<file path="config.mk">
export PLATFORM = asap7
export DESIGN_NAME = updown_mod_counter
export DESIGN_NICKNAME = d
export VERILOG_FILES = /design/src/rtl/updown_mod_counter.sv
export SDC_FILE = /design/constraint.sdc
export NUM_CORES = 1
export LEC_CHECK = 0
export BUFFER_PORTS_ARGS = -buffer_cell BUFx3_ASAP7_75t_R
export CORE_AREA = 1 1 5.1 5.3
export CORNER = WC
export CTS_CLUSTER_DIAMETER = 25
export DETAILED_ROUTE_END_ITERATION = 7
export DIE_AREA = 0 0 6.1 6.3
export RECOVER_POWER = 50
export SETUP_SLACK_MARGIN = 10.0
export SLEW_MARGIN = 0
export SYNTH_ARGS = -nofsm -noshare
export SYNTH_HDL_FRONTEND = slang
export SYNTH_SLANG_ARGS = --single-unit
</file>
<file path="constraint.sdc">
# times in ps, capacitances in fF
create_clock -name clk -period 340 [get_ports clk]
set_clock_uncertainty 15 [all_clocks]
set_input_delay 34 -clock clk [delete_from_list [all_inputs] [get_ports clk]]
set_output_delay 34 -clock clk [all_outputs]
set_load 3 [all_outputs]
</file>
<file path="src/rtl/updown_mod_counter.sv">
// Up/down modulo-(MAX+1) counter with clear/load, terminal-count flag,
// single-cycle wrap pulse and sticky boundary flag; wraps or saturates at bounds.
module updown_mod_counter #(
   parameter int          WIDTH    = 4,
   parameter int unsigned MAX      = 15,
   parameter int          SATURATE = 0
) (
   input  logic             clk,
   input  logic             rst,
   input  logic             en,
   input  logic             up,
   input  logic             clr,
   input  logic             load,
   input  logic [WIDTH-1:0] load_val,
   output logic [WIDTH-1:0] count,
   output logic             tc,
   output logic             wrap,
   output logic             ovf
);

   localparam logic [WIDTH-1:0] MAX_V = WIDTH'(MAX);

   logic [WIDTH-1:0] count_p1;
   logic             wrap_p1;
   logic             ovf_p1;
   logic             at_top_p0;
   logic             at_bot_p0;
   logic             bnd_p0;

   // Loaded values above MAX are clamped so count never leaves 0..MAX.
   function automatic logic [WIDTH-1:0] clamp_load(input logic [WIDTH-1:0] v);
      return (v > MAX_V) ? MAX_V : v;
   endfunction

   // +1/-1 only happens strictly inside the range, so no carry can escape WIDTH bits.
   function automatic logic [WIDTH-1:0] step_count(input logic [WIDTH-1:0] c,
                                                   input logic             dir);
      if (dir) begin
         if (c == MAX_V)
            return (SATURATE != 0) ? c : '0;
         return c + WIDTH'(1);
      end
      if (c == '0)
         return (SATURATE != 0) ? c : MAX_V;
      return c - WIDTH'(1);
   endfunction

   // Stage p0: boundary detection on the current count and controls
   assign at_top_p0 = (count_p1 == MAX_V);
   assign at_bot_p0 = (count_p1 == '0);
   assign bnd_p0    = en & ~clr & ~load & ((up & at_top_p0) | (~up & at_bot_p0));

   // Stage p1: registered count and flags
   always_ff @(posedge clk or posedge rst) begin
      if (rst) begin
         count_p1 <= '0;
         wrap_p1  <= 1'b0;
         ovf_p1   <= 1'b0;
      end else if (clr) begin
         count_p1 <= '0;
         wrap_p1  <= 1'b0;
         ovf_p1   <= 1'b0;
      end else begin
         wrap_p1 <= bnd_p0;
         ovf_p1  <= ovf_p1 | bnd_p0;
         if (load)
            count_p1 <= clamp_load(load_val);
         else if (en)
            count_p1 <= step_count(count_p1, up);
      end
   end

   assign count = count_p1;
   assign tc    = bnd_p0;
   assign wrap  = wrap_p1;
   assign ovf   = ovf_p1;

endmodule

</file>
# Word-level counts from Yosys, hierarchy flattened
# Cells that the tools add are included.
dict set report classes {
  shift 0
  eq_ne 1
  div_mod_pow 0
  n_addsub 2
  bitwise_logic 10
  n_lt_le_gt_ge 0
  mux 25
  n_mul 0
  reduce_logical 2
}
# operator count
set ops {}
lappend ops {{$mux W4} 9}
lappend ops {{$mux W1} 16}
lappend ops {{$and A1 B1 Y1} 5}
lappend ops {{$add A4 B1 Y4 const B} 1}
lappend ops {{$eq A4 B4 Y1 const B} 1}
lappend ops {{$logic_not A4 Y1} 1}
lappend ops {{$sub A4 B1 Y4 const B} 1}
lappend ops {{$not A1 Y1} 3}
lappend ops {{$reduce_bool A3 Y1} 1}
lappend ops {{$or A1 B1 Y1} 2}
dict set report totals {
  ram_bits 0
  latchBits 0
  output_inout_bits 7
  ff_bits 6
  rom_bits 0
  in_bits 10
  elab_cells 43
  memories 0
}

# Longest topological paths before layout
# Gate-level depths: netlist of the first run.
dict set report logic_depth {
  ltp_word 14
  ltp_mapped 4
  depth_no_buf 4
}

# Least setup slack after synthesis of the first run
# No wires, ideal clock.
dict set report synth_path {
  path_kind {register to register}
  from {register count_p1[0] (netlist: count[0])}
  to {register ovf_p1 (netlist: ovf)}
  setup_time_ps 34.5
  n_path_buf 0
  period_less_slack_ps 355.0
  path_stages_with_launch 5
  slack_ps -15.0
  required_ps 290.5
  arrival_time_ps 305.5
  path_cell_list {DFFASRHQNx1 INVx4 OR4x2 AOI21x1 OA21x2}
}
dict set report synth_between {
  elab_chain_len 6
  word_cells_on_any_way 8
  cone_classes {eq/ne (1); mux (1); bitwise (5); reduce/logical (1)}
}
# item line
set synth_rtl {}
lappend synth_rtl {{from (decl)} 23} ;# logic [WIDTH-1:0] count_p1;
lappend synth_rtl {{from (signal assigned)} 67} ;# count_p1 <= clamp_load(load_val);
lappend synth_rtl {{from (signal assigned)} 69} ;# count_p1 <= step_count(count_p1, up);
lappend synth_rtl {{$eq A4 B4 Y1 or $logic_not A4 Y1 (tied branches)} {49, 50}}
lappend synth_rtl {{$and A1 B1 Y1} 51} ;# assign bnd_p0 = en & ~clr & ~load & ((up & at_top_p0) | (~up & at_bot_p0));
lappend synth_rtl {{$or A1 B1 Y1 *} 51}
lappend synth_rtl {{$and A1 B1 Y1 *} 51}
lappend synth_rtl {{named net tc} 16} ;# output logic tc,
lappend synth_rtl {{$or A1 B1 Y1 *} 65} ;# ovf_p1 <= ovf_p1 | bnd_p0;
lappend synth_rtl {{$mux W1 *} 59} ;# end else if (clr) begin
lappend synth_rtl {{to (signal assigned)} 65}
lappend synth_rtl {{to (decl)} 25} ;# logic ovf_p1;
# Mark *: on every way through the listed nets, which the timed path passes. The rest lies on a longest branch.
# A chain may end at the register's enable or synchronous reset.

# Worst setup path in the final report of the first run
dict set report layout_path {
  from {register count_p1[3] (netlist: count[3])}
  to {output tc}
}
dict set report layout_between {
  elab_chain_len 4
  word_cells_on_any_way 6
  cone_classes {eq/ne (1); bitwise (4); reduce/logical (1)}
}
# item line
set layout_rtl {}
lappend layout_rtl {{$eq A4 B4 Y1 or $logic_not A4 Y1 (tied branches)} {49, 50}}
lappend layout_rtl {{$and A1 B1 Y1} 51}
lappend layout_rtl {{$or A1 B1 Y1 *} 51}
lappend layout_rtl {{$and A1 B1 Y1 *} 51}
lappend layout_rtl {{to (decl)} 16}
# Every way passes the cells marked *; elsewhere a longest branch is shown, timed or not.

==> results of run 1 <==
[repair_timing]
item,CTS,global route
endpoints found under the hold margin,6,0
hold buffers,1,0
endpoints found under the setup margin,3,6
pin swaps,11,4
gates resized for setup,4,2
setup buffers,9,5
[power by group]
| group | switching, mW | internal [mW] |
|---|---|---|
| Combinational | 0.00807 | 0.0101 |
| Clock | 0.00567 | 0.00695 |
| Sequential | 0.00114 | 0.0120 |
| Total | 0.0149 | 0.0290 |
[cells by family after synthesis]
logic type | Yosys count
buf+inv | 12
xor+xnor | 4
simple gates | 18
other cells | 1
flops | 6
compound gates | 7
[worst max-delay path, delay by kind of cell (launching register included)]
kind	cells	cell delay [ps]
AOI/OAI and AO/OA	1	25
xor gates and xnor gates	1	41
buffers and inverters	1	35
DFF	1	105
and+or+nand+nor	1	58
[layout make-up]
class	count	area [µm²]	share of cell area, %
Clock buffer	3	0.219	2.15
Inverter	12	0.598	5.87
Multi-Input combinational cell	29	3.41	33.5
Sequential cell	6	2.27	22.3
Tap cell	30	0.875	8.60
Tie cell	6	0.262	2.58
Timing Repair Buffer	30	2.54	24.9
[routing by layer]
layer  vias to the layer above  GRT usage [%]  share of wire, %
M3                          44           10.2                50
M5                           0           2.29               3.1
M1                         232              -                 -
M2                         304           9.91                33
M7                           -              0                 0
M4                           9           3.10                13
M6                           0              0                 0
[worst paths after layout]
kind,end,from
worst max register to register,ovf,count[3]
worst min register to register,ovf,ovf
max in group asynchronous,count[3],rst
worst max-delay path,tc,count[3]
worst min-delay path,count[1],load_val[1]
min in group asynchronous,ovf,rst
[state kept, by name (all words and copies together), names as in the netlist]
signal,count
count,4
ovf,1
wrap,1
[synthesized netlist by cell type (2+ instances only)]
cell type,number
AND2x2,4
AND3x1,2
AND4x1,2
AND4x2,2
DFFASRHQNx1,6
INVx1,9
INVx2,2
OR4x2,2
XNOR2x2,3
[per-stage QoR]
| step | worst slack, ps | TNS [ps] |
|---|---|---|
| 6_report | -26.3 | -67.3 |
| 5_1_grt | -34.7 | -97.3 |
| 4_1_cts | -26.1 | -44.0 |
| 3_5_place_dp | 5.45 | 0 |
| 3_3_place_gp | 8.93 | 0 |
| 2_1_floorplan | -14.5 | -14.5 |
==> metrics, run 1 <==
Placement Cell Area=between 8 and 9 µm²; gr ovfl total=0; most area-hungry cell type in the Yosys netlist=DFFASRHQNx1; Area Growth Syn to Fin=60.8%; post-synth cell types=25; crit path time final=around 370 ps; CTS Sinks=6; pin count of the biggest net entering global routing=7; iteration count of the initial detailed-routing pass=4; critical-path cell list=XNOR2x1 -> OR4x1 -> AOI21x1 -> BUFx3; Tightest Pin Transition=a little over 80 ps; Final nets=about 100; drt drc=0; Synth Instances=48; run status=complete, but fails checks; via/cell ratio=5.08; row count=15; Clock Latency Late Sink=approximately 53 ps; share of layout cells above drive strength 1=~57%; Die Wd=6.10 µm; critical path type=flop to output pin; CP endpoint kind=output pin; Total Wirelength=about 160 µm; placed wire-length estimate=roughly 110 µm; Final GP Congestion=between 0.4 and 0.5; routed wl M3=approximately 80 µm; PortBufs=16; ant diodes=0; CP peak stage delay=105 ps; arrival time at the worst endpoint=~320 ps; fmax=roughly 2.7 GHz; number of global-route vias before repair=~560; Post-Syn Area=around 6.3 µm²; PwrDens=roughly 4300 nW/µm²; Hold WS=2.57 ps; global-route wire length before repair=243 µm; Global Route Usage Sum=5.18%; fillers=roughly 100; Yosys top cell area share=between 30 and 40%; final non-filler cell total=approximately 120; count of final setup violators=4; Worst slew margin=~74%; WL per Instance=around 1.4 µm; Worst Path Max Fanout=2; r2r setup slk=-18 ps; commonest non-fill, non-tap cell in the layout=BUFx3; syn_area_per_cell=0.132 µm²; Compound-Gate Fraction of Synth Area=between 10% and 20%; Core Util, Final=slightly above 60%; most frequent cells in the layout=BUFx3 (19), BUFx2 (13), INVx1 (9), DFFASRHQNx1 (6), TIEHIx1 (6); Tot Pwr=~0.044 mW; M4 Routed Length=approximately 21 µm; Finished Cell Area=10.2 µm²; Die Ht=roughly 6.3 µm; initial DRC count=9; H-tree depth=1; die area=just under 40 µm²; simple-gate share of the synthesized area=29.0%; max-cap violation count=0; DR vias=589; dpl cells=99; Placeable Area=16.4 µm²; Post-synth ARST share=100%; ranking of synthesized cells by area=DFFASRHQNx1 (36%), XNOR2x2 (7.6%), INVx1 (6.2%); sequential element share of the synthesized area=a little over a third; Worst VDD drop=1.21 mV; largest family of logic cells by synthesized area=simple AND/OR/NAND/NOR gates; Clock transition at path regs=~18 ps; Worst Reg2Reg Path Length in Cells=6; Hold Path Stages=2; Ports=17; P_leak=between 100 and 150 nW; number of synthesized register bits=6; CTS buffer count=3; CTS Buffer Depth=2; Data required, critical path=291 ps; CTS tree=built; antenna violation net count after detailed routing=0; RSZ-0062 raised after global routing=true; Ys Warns=1; HP Class=input port to flop; Clock Tree Root=BUFx2; Most used DFF post-synth=DFFASRHQNx1; starting density of the core=38.6%; XOR/XNOR Fraction of Synth Area=approximately a tenth; wl on M2=around 52 µm; Slew Viols, Final=0; Hold Vio Cnt, Final=0; CP max-delay cell=DFFASRHQNx1; final worst slack=-26.3 ps; failing checks=setup timing; CP Launch Type=flop; adder-cell share of the synthesized area=0%; period utilization=108%
(Power assumes the default switching activity.)
==> run 2, diff against run 1 <==
==> constraint.sdc (replaced) <==
# times in ps, capacitances in fF
create_clock -name clk -period 440 [get_ports clk]
set_clock_uncertainty 15 [all_clocks]
set_input_delay 44 -clock clk [delete_from_list [all_inputs] [get_ports clk]]
set_output_delay 44 -clock clk [all_outputs]
set_load 3 [all_outputs]
==> run 2 against run 1 <==
The run now ends clean. Worst hold slack better by 9.9 ps. Critical endpoint unchanged. Via count down 17%. Routed wire length down 24%.
==> metrics, run 2 (synthesis gave the netlist of run 1 again) <==
die area=38.4 µm² (unchanged); Worst slew margin=68.9% (-5.3 points); Global Route Usage Sum=4.53% (-0.66 points); Tot Pwr=0.0313 mW (-29%); Finished Cell Area=9.07 µm² (-11%); Tightest Pin Transition=99.5 ps (+17.0 ps); Final nets=85 (-13%); PostCTS Resize Cnt=0 (-4); FF-to-FF End=count[3]; ant diodes=0 (unchanged); HP Class=input port to flop; CTS Buffer Depth=2 (unchanged); P_leak=93.1 nW (-21%); CTS buffer count=3 (unchanged); H-tree depth=1 (unchanged); RSZ-0062 raised after global routing=false; Placement Cell Area=8.82 µm² (unchanged); initial DRC count=7 (-2); DP Worst Slack=94.1 ps (+88.7 ps); max reg flops=4 (unchanged); hold_buf cts=1 (unchanged); starting density of the core=38.6% (unchanged); pin count of the biggest net entering global routing=7 (unchanged); gr ovfl total=0 (unchanged); Worst Reg2Reg Path Length in Cells=4 (-2); setup bufs post-CTS=0 (-9); Clock Tree Root=BUFx2; crit path time final=about 400 ps; PortBufs=16 (unchanged); hold wc startpoint=load_val[1]; Final GP Congestion=0.494 (-0.76%); share of layout cells above drive strength 1=49.3% (-7.7 points); Placeable Area=16.4 µm² (unchanged); critical register-to-register path startpoint=count[0]; Worst Path Max Fanout=5 (+3); fmax=between 2 and 2.5 GHz; Worst VDD drop=0.839 mV (-31%); most frequent cells in the layout=BUFx3 (13), INVx1 (9), BUFx2 (7), DFFASRHQNx1 (6), TIEHIx1 (6); WL per Instance=1.17 µm (-14%); row count=15 (unchanged); Ports=17 (unchanged); Hold Path Stages=2 (unchanged); DR vias=488 (-17%); r2r setup slk=98 ps (+116 ps); Clock Latency Late Sink=52 ps (about the same); CTS tree=built; global-route wire length before repair=213 µm (-12%); run status=completed; critical path type=flop to output pin; number of global-route vias before repair=500 (-11%); antenna violation net count after detailed routing=0 (unchanged); Die Ht=6.30 µm (unchanged); arrival time at the worst endpoint=345 ps (+28 ps); final worst slack=35.8 ps (+62.1 ps); Area Growth Syn to Fin=43.3%; drt drc=0 (unchanged); Total Wirelength=121 µm (-24%); commonest non-fill, non-tap cell in the layout=BUFx3; count of final setup violators=0 (-4); via/cell ratio=4.74 (-6.7%); iteration count of the initial detailed-routing pass=2 (-2); WHS Endpoint=count[1]; Die Wd=6.10 µm (unchanged); period utilization=91.9%; CTS Sinks=6 (unchanged); Hold WS=12.5 ps (+9.93 ps); placed wire-length estimate=108 µm (-2.4%); CP Launch Type=flop; Slew Viols, Final=0 (unchanged); Clock transition at path regs=19 ps (about the same); Setup TNS=0 ps (+67.3 ps); max-cap violation count=0 (unchanged); Hold Vio Cnt, Final=0 (unchanged); Data required, critical path=381 ps (+90 ps); CP endpoint kind=output pin; PwrDens=3450 nW/µm² (-20%)
run 2: changes by cell type in the layout (fill, tap and decap cells not counted):
cell / delta
BUFx6f: -1
BUFx3: -6
BUFx2: -6
run 2: worst max path at each step:
| stage | startpoint | endpoint | slack (ps) | cells after the start |
|---|---|---|---|---|
| 5_1_grt | count[0] | tc | 23 | 4 |
| 4_1_cts | count[0] | tc | 34 | 4 |
| 2_1_floorplan | count[0] | ovf | 85 | 4 |
| 6_report | count[0] | tc | 36 | 4 |
| 3_5_place_dp | count[0] | tc | 94 | 4 |
| 3_3_place_gp | count[0] | tc | 100 | 4 |
run 2: worst max-delay path, cell delays in order, from the launching register on:
cell         delay, ps
DFFASRHQNx1        122
INVx4               22
OR4x2               80
AOI21x1             29
BUFx3               38
run 2: cell type report:
| class | instances | area, µm² |
|---|---|---|
| tap | 30 | 0.875 |
| multi-input combinational | 29 | 3.41 |
| clock buffer | 3 | 0.219 |
| sequential | 6 | 2.27 |
| timing repair buffer | 17 | 1.43 |
| fill | 107 | 7.33 |
| inverter | 12 | 0.598 |
| tie | 6 | 0.262 |
run 2: power breakdown:
part           switching [mW]  internal [mW]
registers             0.00106        0.00925
logic                 0.00523        0.00598
clock network         0.00431        0.00537
total                  0.0106         0.0206
run 2: metrics by stage:
stage	utilization, %	instances
6_report	55.3	103
5_1_grt	55.3	103
4_1_cts	55.6	103
3_5_place_dp	53.8	99
3_3_place_gp	53.8	99
2_1_floorplan	-	53
run 2: per-layer routing:
metal  wire (µm)  GRT usage, %  up-vias  part of all wire, %
M7             0             0        -                    0
M6             0             0        0                    0
M2            45          9.28      251                   37
M5             9          4.03        0                  7.4
M1             -             -      206                    -
M4            12          1.95       10                  9.9
M3            53          7.40       21                   44
==> run 3, diff against run 2 <==
--- a/config.mk
+++ b/config.mk
@@ -6,12 +6,14 @@
 export NUM_CORES = 1
 export LEC_CHECK = 0
 export BUFFER_PORTS_ARGS = -buffer_cell BUFx3_ASAP7_75t_R
-export CORE_AREA = 1 1 5.1 5.3
+export CELL_PAD_IN_SITES_DETAIL_PLACEMENT = 1
+export CELL_PAD_IN_SITES_GLOBAL_PLACEMENT = 1
+export CORE_UTILIZATION = 39
 export CORNER = WC
 export CTS_CLUSTER_DIAMETER = 25
 export DETAILED_ROUTE_END_ITERATION = 7
-export DIE_AREA = 0 0 6.1 6.3
-export RECOVER_POWER = 50
+export PLACE_DENSITY_LB_ADDON = 0.1
+export RECOVER_POWER = 25
 export SETUP_SLACK_MARGIN = 10.0
 export SLEW_MARGIN = 0
 export SYNTH_ARGS = -nofsm -noshare
==> run 3 against run 2 <==
Core utilization is 4.6 points higher. Setup slack worse by 5.5 ps. Routed wire length is 21% higher. Sequential power hardly changed. Clock-buffer cell count stayed put. Sequential share of layout area is 0.081 points higher. Design area is 0.32% lower. Via count is 11% higher.
==> metrics, run 3 (synthesis gave the netlist of run 1 again) <==
run status=completed; Tightest Pin Transition=103 ps (+3.13 ps); P_leak=95.3 nW (+2.3%); CTS Buffer Depth=2 (unchanged); Clock Latency Late Sink=53 ps (about the same); Ports=17 (unchanged); Data required, critical path=381 ps (about the same); Final GP Congestion=0.486 (-1.5%); critical path type=flop to output pin; via/cell ratio=5.35 (+13%); count of final setup violators=0 (unchanged); Total Wirelength=146 µm (+21%); Clock transition at path regs=19 ps (about the same); max reg flops=4 (unchanged); number of global-route vias before repair=565 (+13%); WL per Instance=1.45 µm (+23%); pin count of the biggest net entering global routing=7 (unchanged); period utilization=93.1% (+1.2 points); iteration count of the initial detailed-routing pass=2 (unchanged); PwrDens=3510 nW/µm² (+1.6%); arrival time at the worst endpoint=351 ps (+5 ps); ant diodes=0 (unchanged); Area Growth Syn to Fin=42.9%; starting density of the core=41.9% (+3.3 points); Setup TNS=0 ps (unchanged); max-cap violation count=0 (unchanged); PortBufs=16 (unchanged); Hold Vio Cnt, Final=0 (unchanged); gr ovfl total=0 (unchanged); placed wire-length estimate=123 µm (+14%); CTS tree=built; Final nets=85 (unchanged); global-route wire length before repair=249 µm (+17%); Die Ht=6.03 µm (-4.3%); Worst Path Max Fanout=5 (unchanged); antenna violation net count after detailed routing=0 (unchanged); die area=36.3 µm² (-5.4%); r2r setup slk=93 ps (-5 ps); HP Class=input port to flop; Slew Viols, Final=0 (unchanged); Global Route Usage Sum=5.70% (+1.2 points); PostCTS Resize Cnt=0 (unchanged); Placeable Area=15.1 µm² (-7.9%); Die Wd=6.03 µm (-1.2%); Worst VDD drop=0.909 mV (+8.4%); FF/Latch Area=2.27 µm² (unchanged); Hold WS=11.1 ps (-1.35 ps); H-tree depth=1 (unchanged); drt drc=0 (unchanged); Clock Tree Root=BUFx2; crit path time final=410 ps (+5.45 ps); Worst slew margin=67.9% (-0.98 points); most frequent cells in the layout=BUFx3 (15), INVx1 (9), DFFASRHQNx1 (6), TIEHIx1 (6), BUFx2 (5); CTS buffer count=3 (unchanged); row count=14 (-1); setup bufs post-CTS=0 (unchanged); fmax=2.44 GHz (-1.3%); DR vias=540 (+11%); CP Launch Type=flop; CTS Sinks=6 (unchanged); hold_buf cts=1 (unchanged); initial DRC count=8 (+1); Multi-input gate area=3.41 µm² (unchanged); CP endpoint kind=output pin; RSZ-0062 raised after global routing=false; share of layout cells above drive strength 1=49.3% (unchanged); fillers=119 (+11%); commonest non-fill, non-tap cell in the layout=BUFx3
==> run 3: worst paths after layout <==
check / from / to / cells past startpoint
hold / removal: load_val[1] / count[1] / 2
setup / recovery: count[0] / tc / 4
hold reg to reg: ovf / ovf / 2
setup reg to reg: count[0] / count[3] / 4
max in group asynchronous: rst / count[3] / 3
min in group asynchronous: rst / count[0] / 3
==> run 3: cell type report <==
class | count | share of cell area, %
tap | 28 | 9.03
sequential | 6 | 25.2
timing repair buffer | 17 | 16.1
tie | 6 | 2.90
inverter | 12 | 6.61
clock buffer | 3 | 2.42
multi-input combinational | 29 | 37.7
==> run 3: critical path: stages, from the launching register on <==
cell and delay, ps:
DFFASRHQNx1 124, INVx4 22, OR4x2 81, AOI21x1 30
BUFx3 39
==> run 3: power breakdown <==
part | internal (mW) | total (mW) | switching (mW)
logic | 0.00601 | 0.0115 | 0.00544
registers | 0.00924 | 0.0103 | 0.00108
clock network | 0.00537 | 0.00981 | 0.00444
total | 0.0206 | 0.0317 | 0.0110
==> run 3: through the flow <==
step / util (%) / cell area, µm² / power, mW / std cells / setup slack (ps)
after floorplan: - / 6.55 / 0.0178 / 53 / 85.0
after global placement: 58.0 / 8.76 / 0.0219 / 97 / 91.5
after detailed placement: 58.0 / 8.76 / 0.0219 / 97 / 90.9
after CTS: 59.9 / 9.05 / 0.0318 / 101 / 30.4
after global routing: 59.8 / 9.04 / 0.0329 / 101 / 22.3
final: 59.8 / 9.04 / 0.0317 / 101 / 30.3
==> run 3: layer usage <==
| layer | GRT usage [%] | vias to the layer above | routed length, µm |
|---|---|---|---|
| M1 | - | 207 | - |
| M2 | 10.9 | 294 | 55 |
| M3 | 11.2 | 29 | 69 |
| M4 | 2.39 | 10 | 13 |
| M5 | 3.56 | 0 | 7 |
| M6 | 0 | 0 | 0 |
| M7 | 0 | - | 0 |
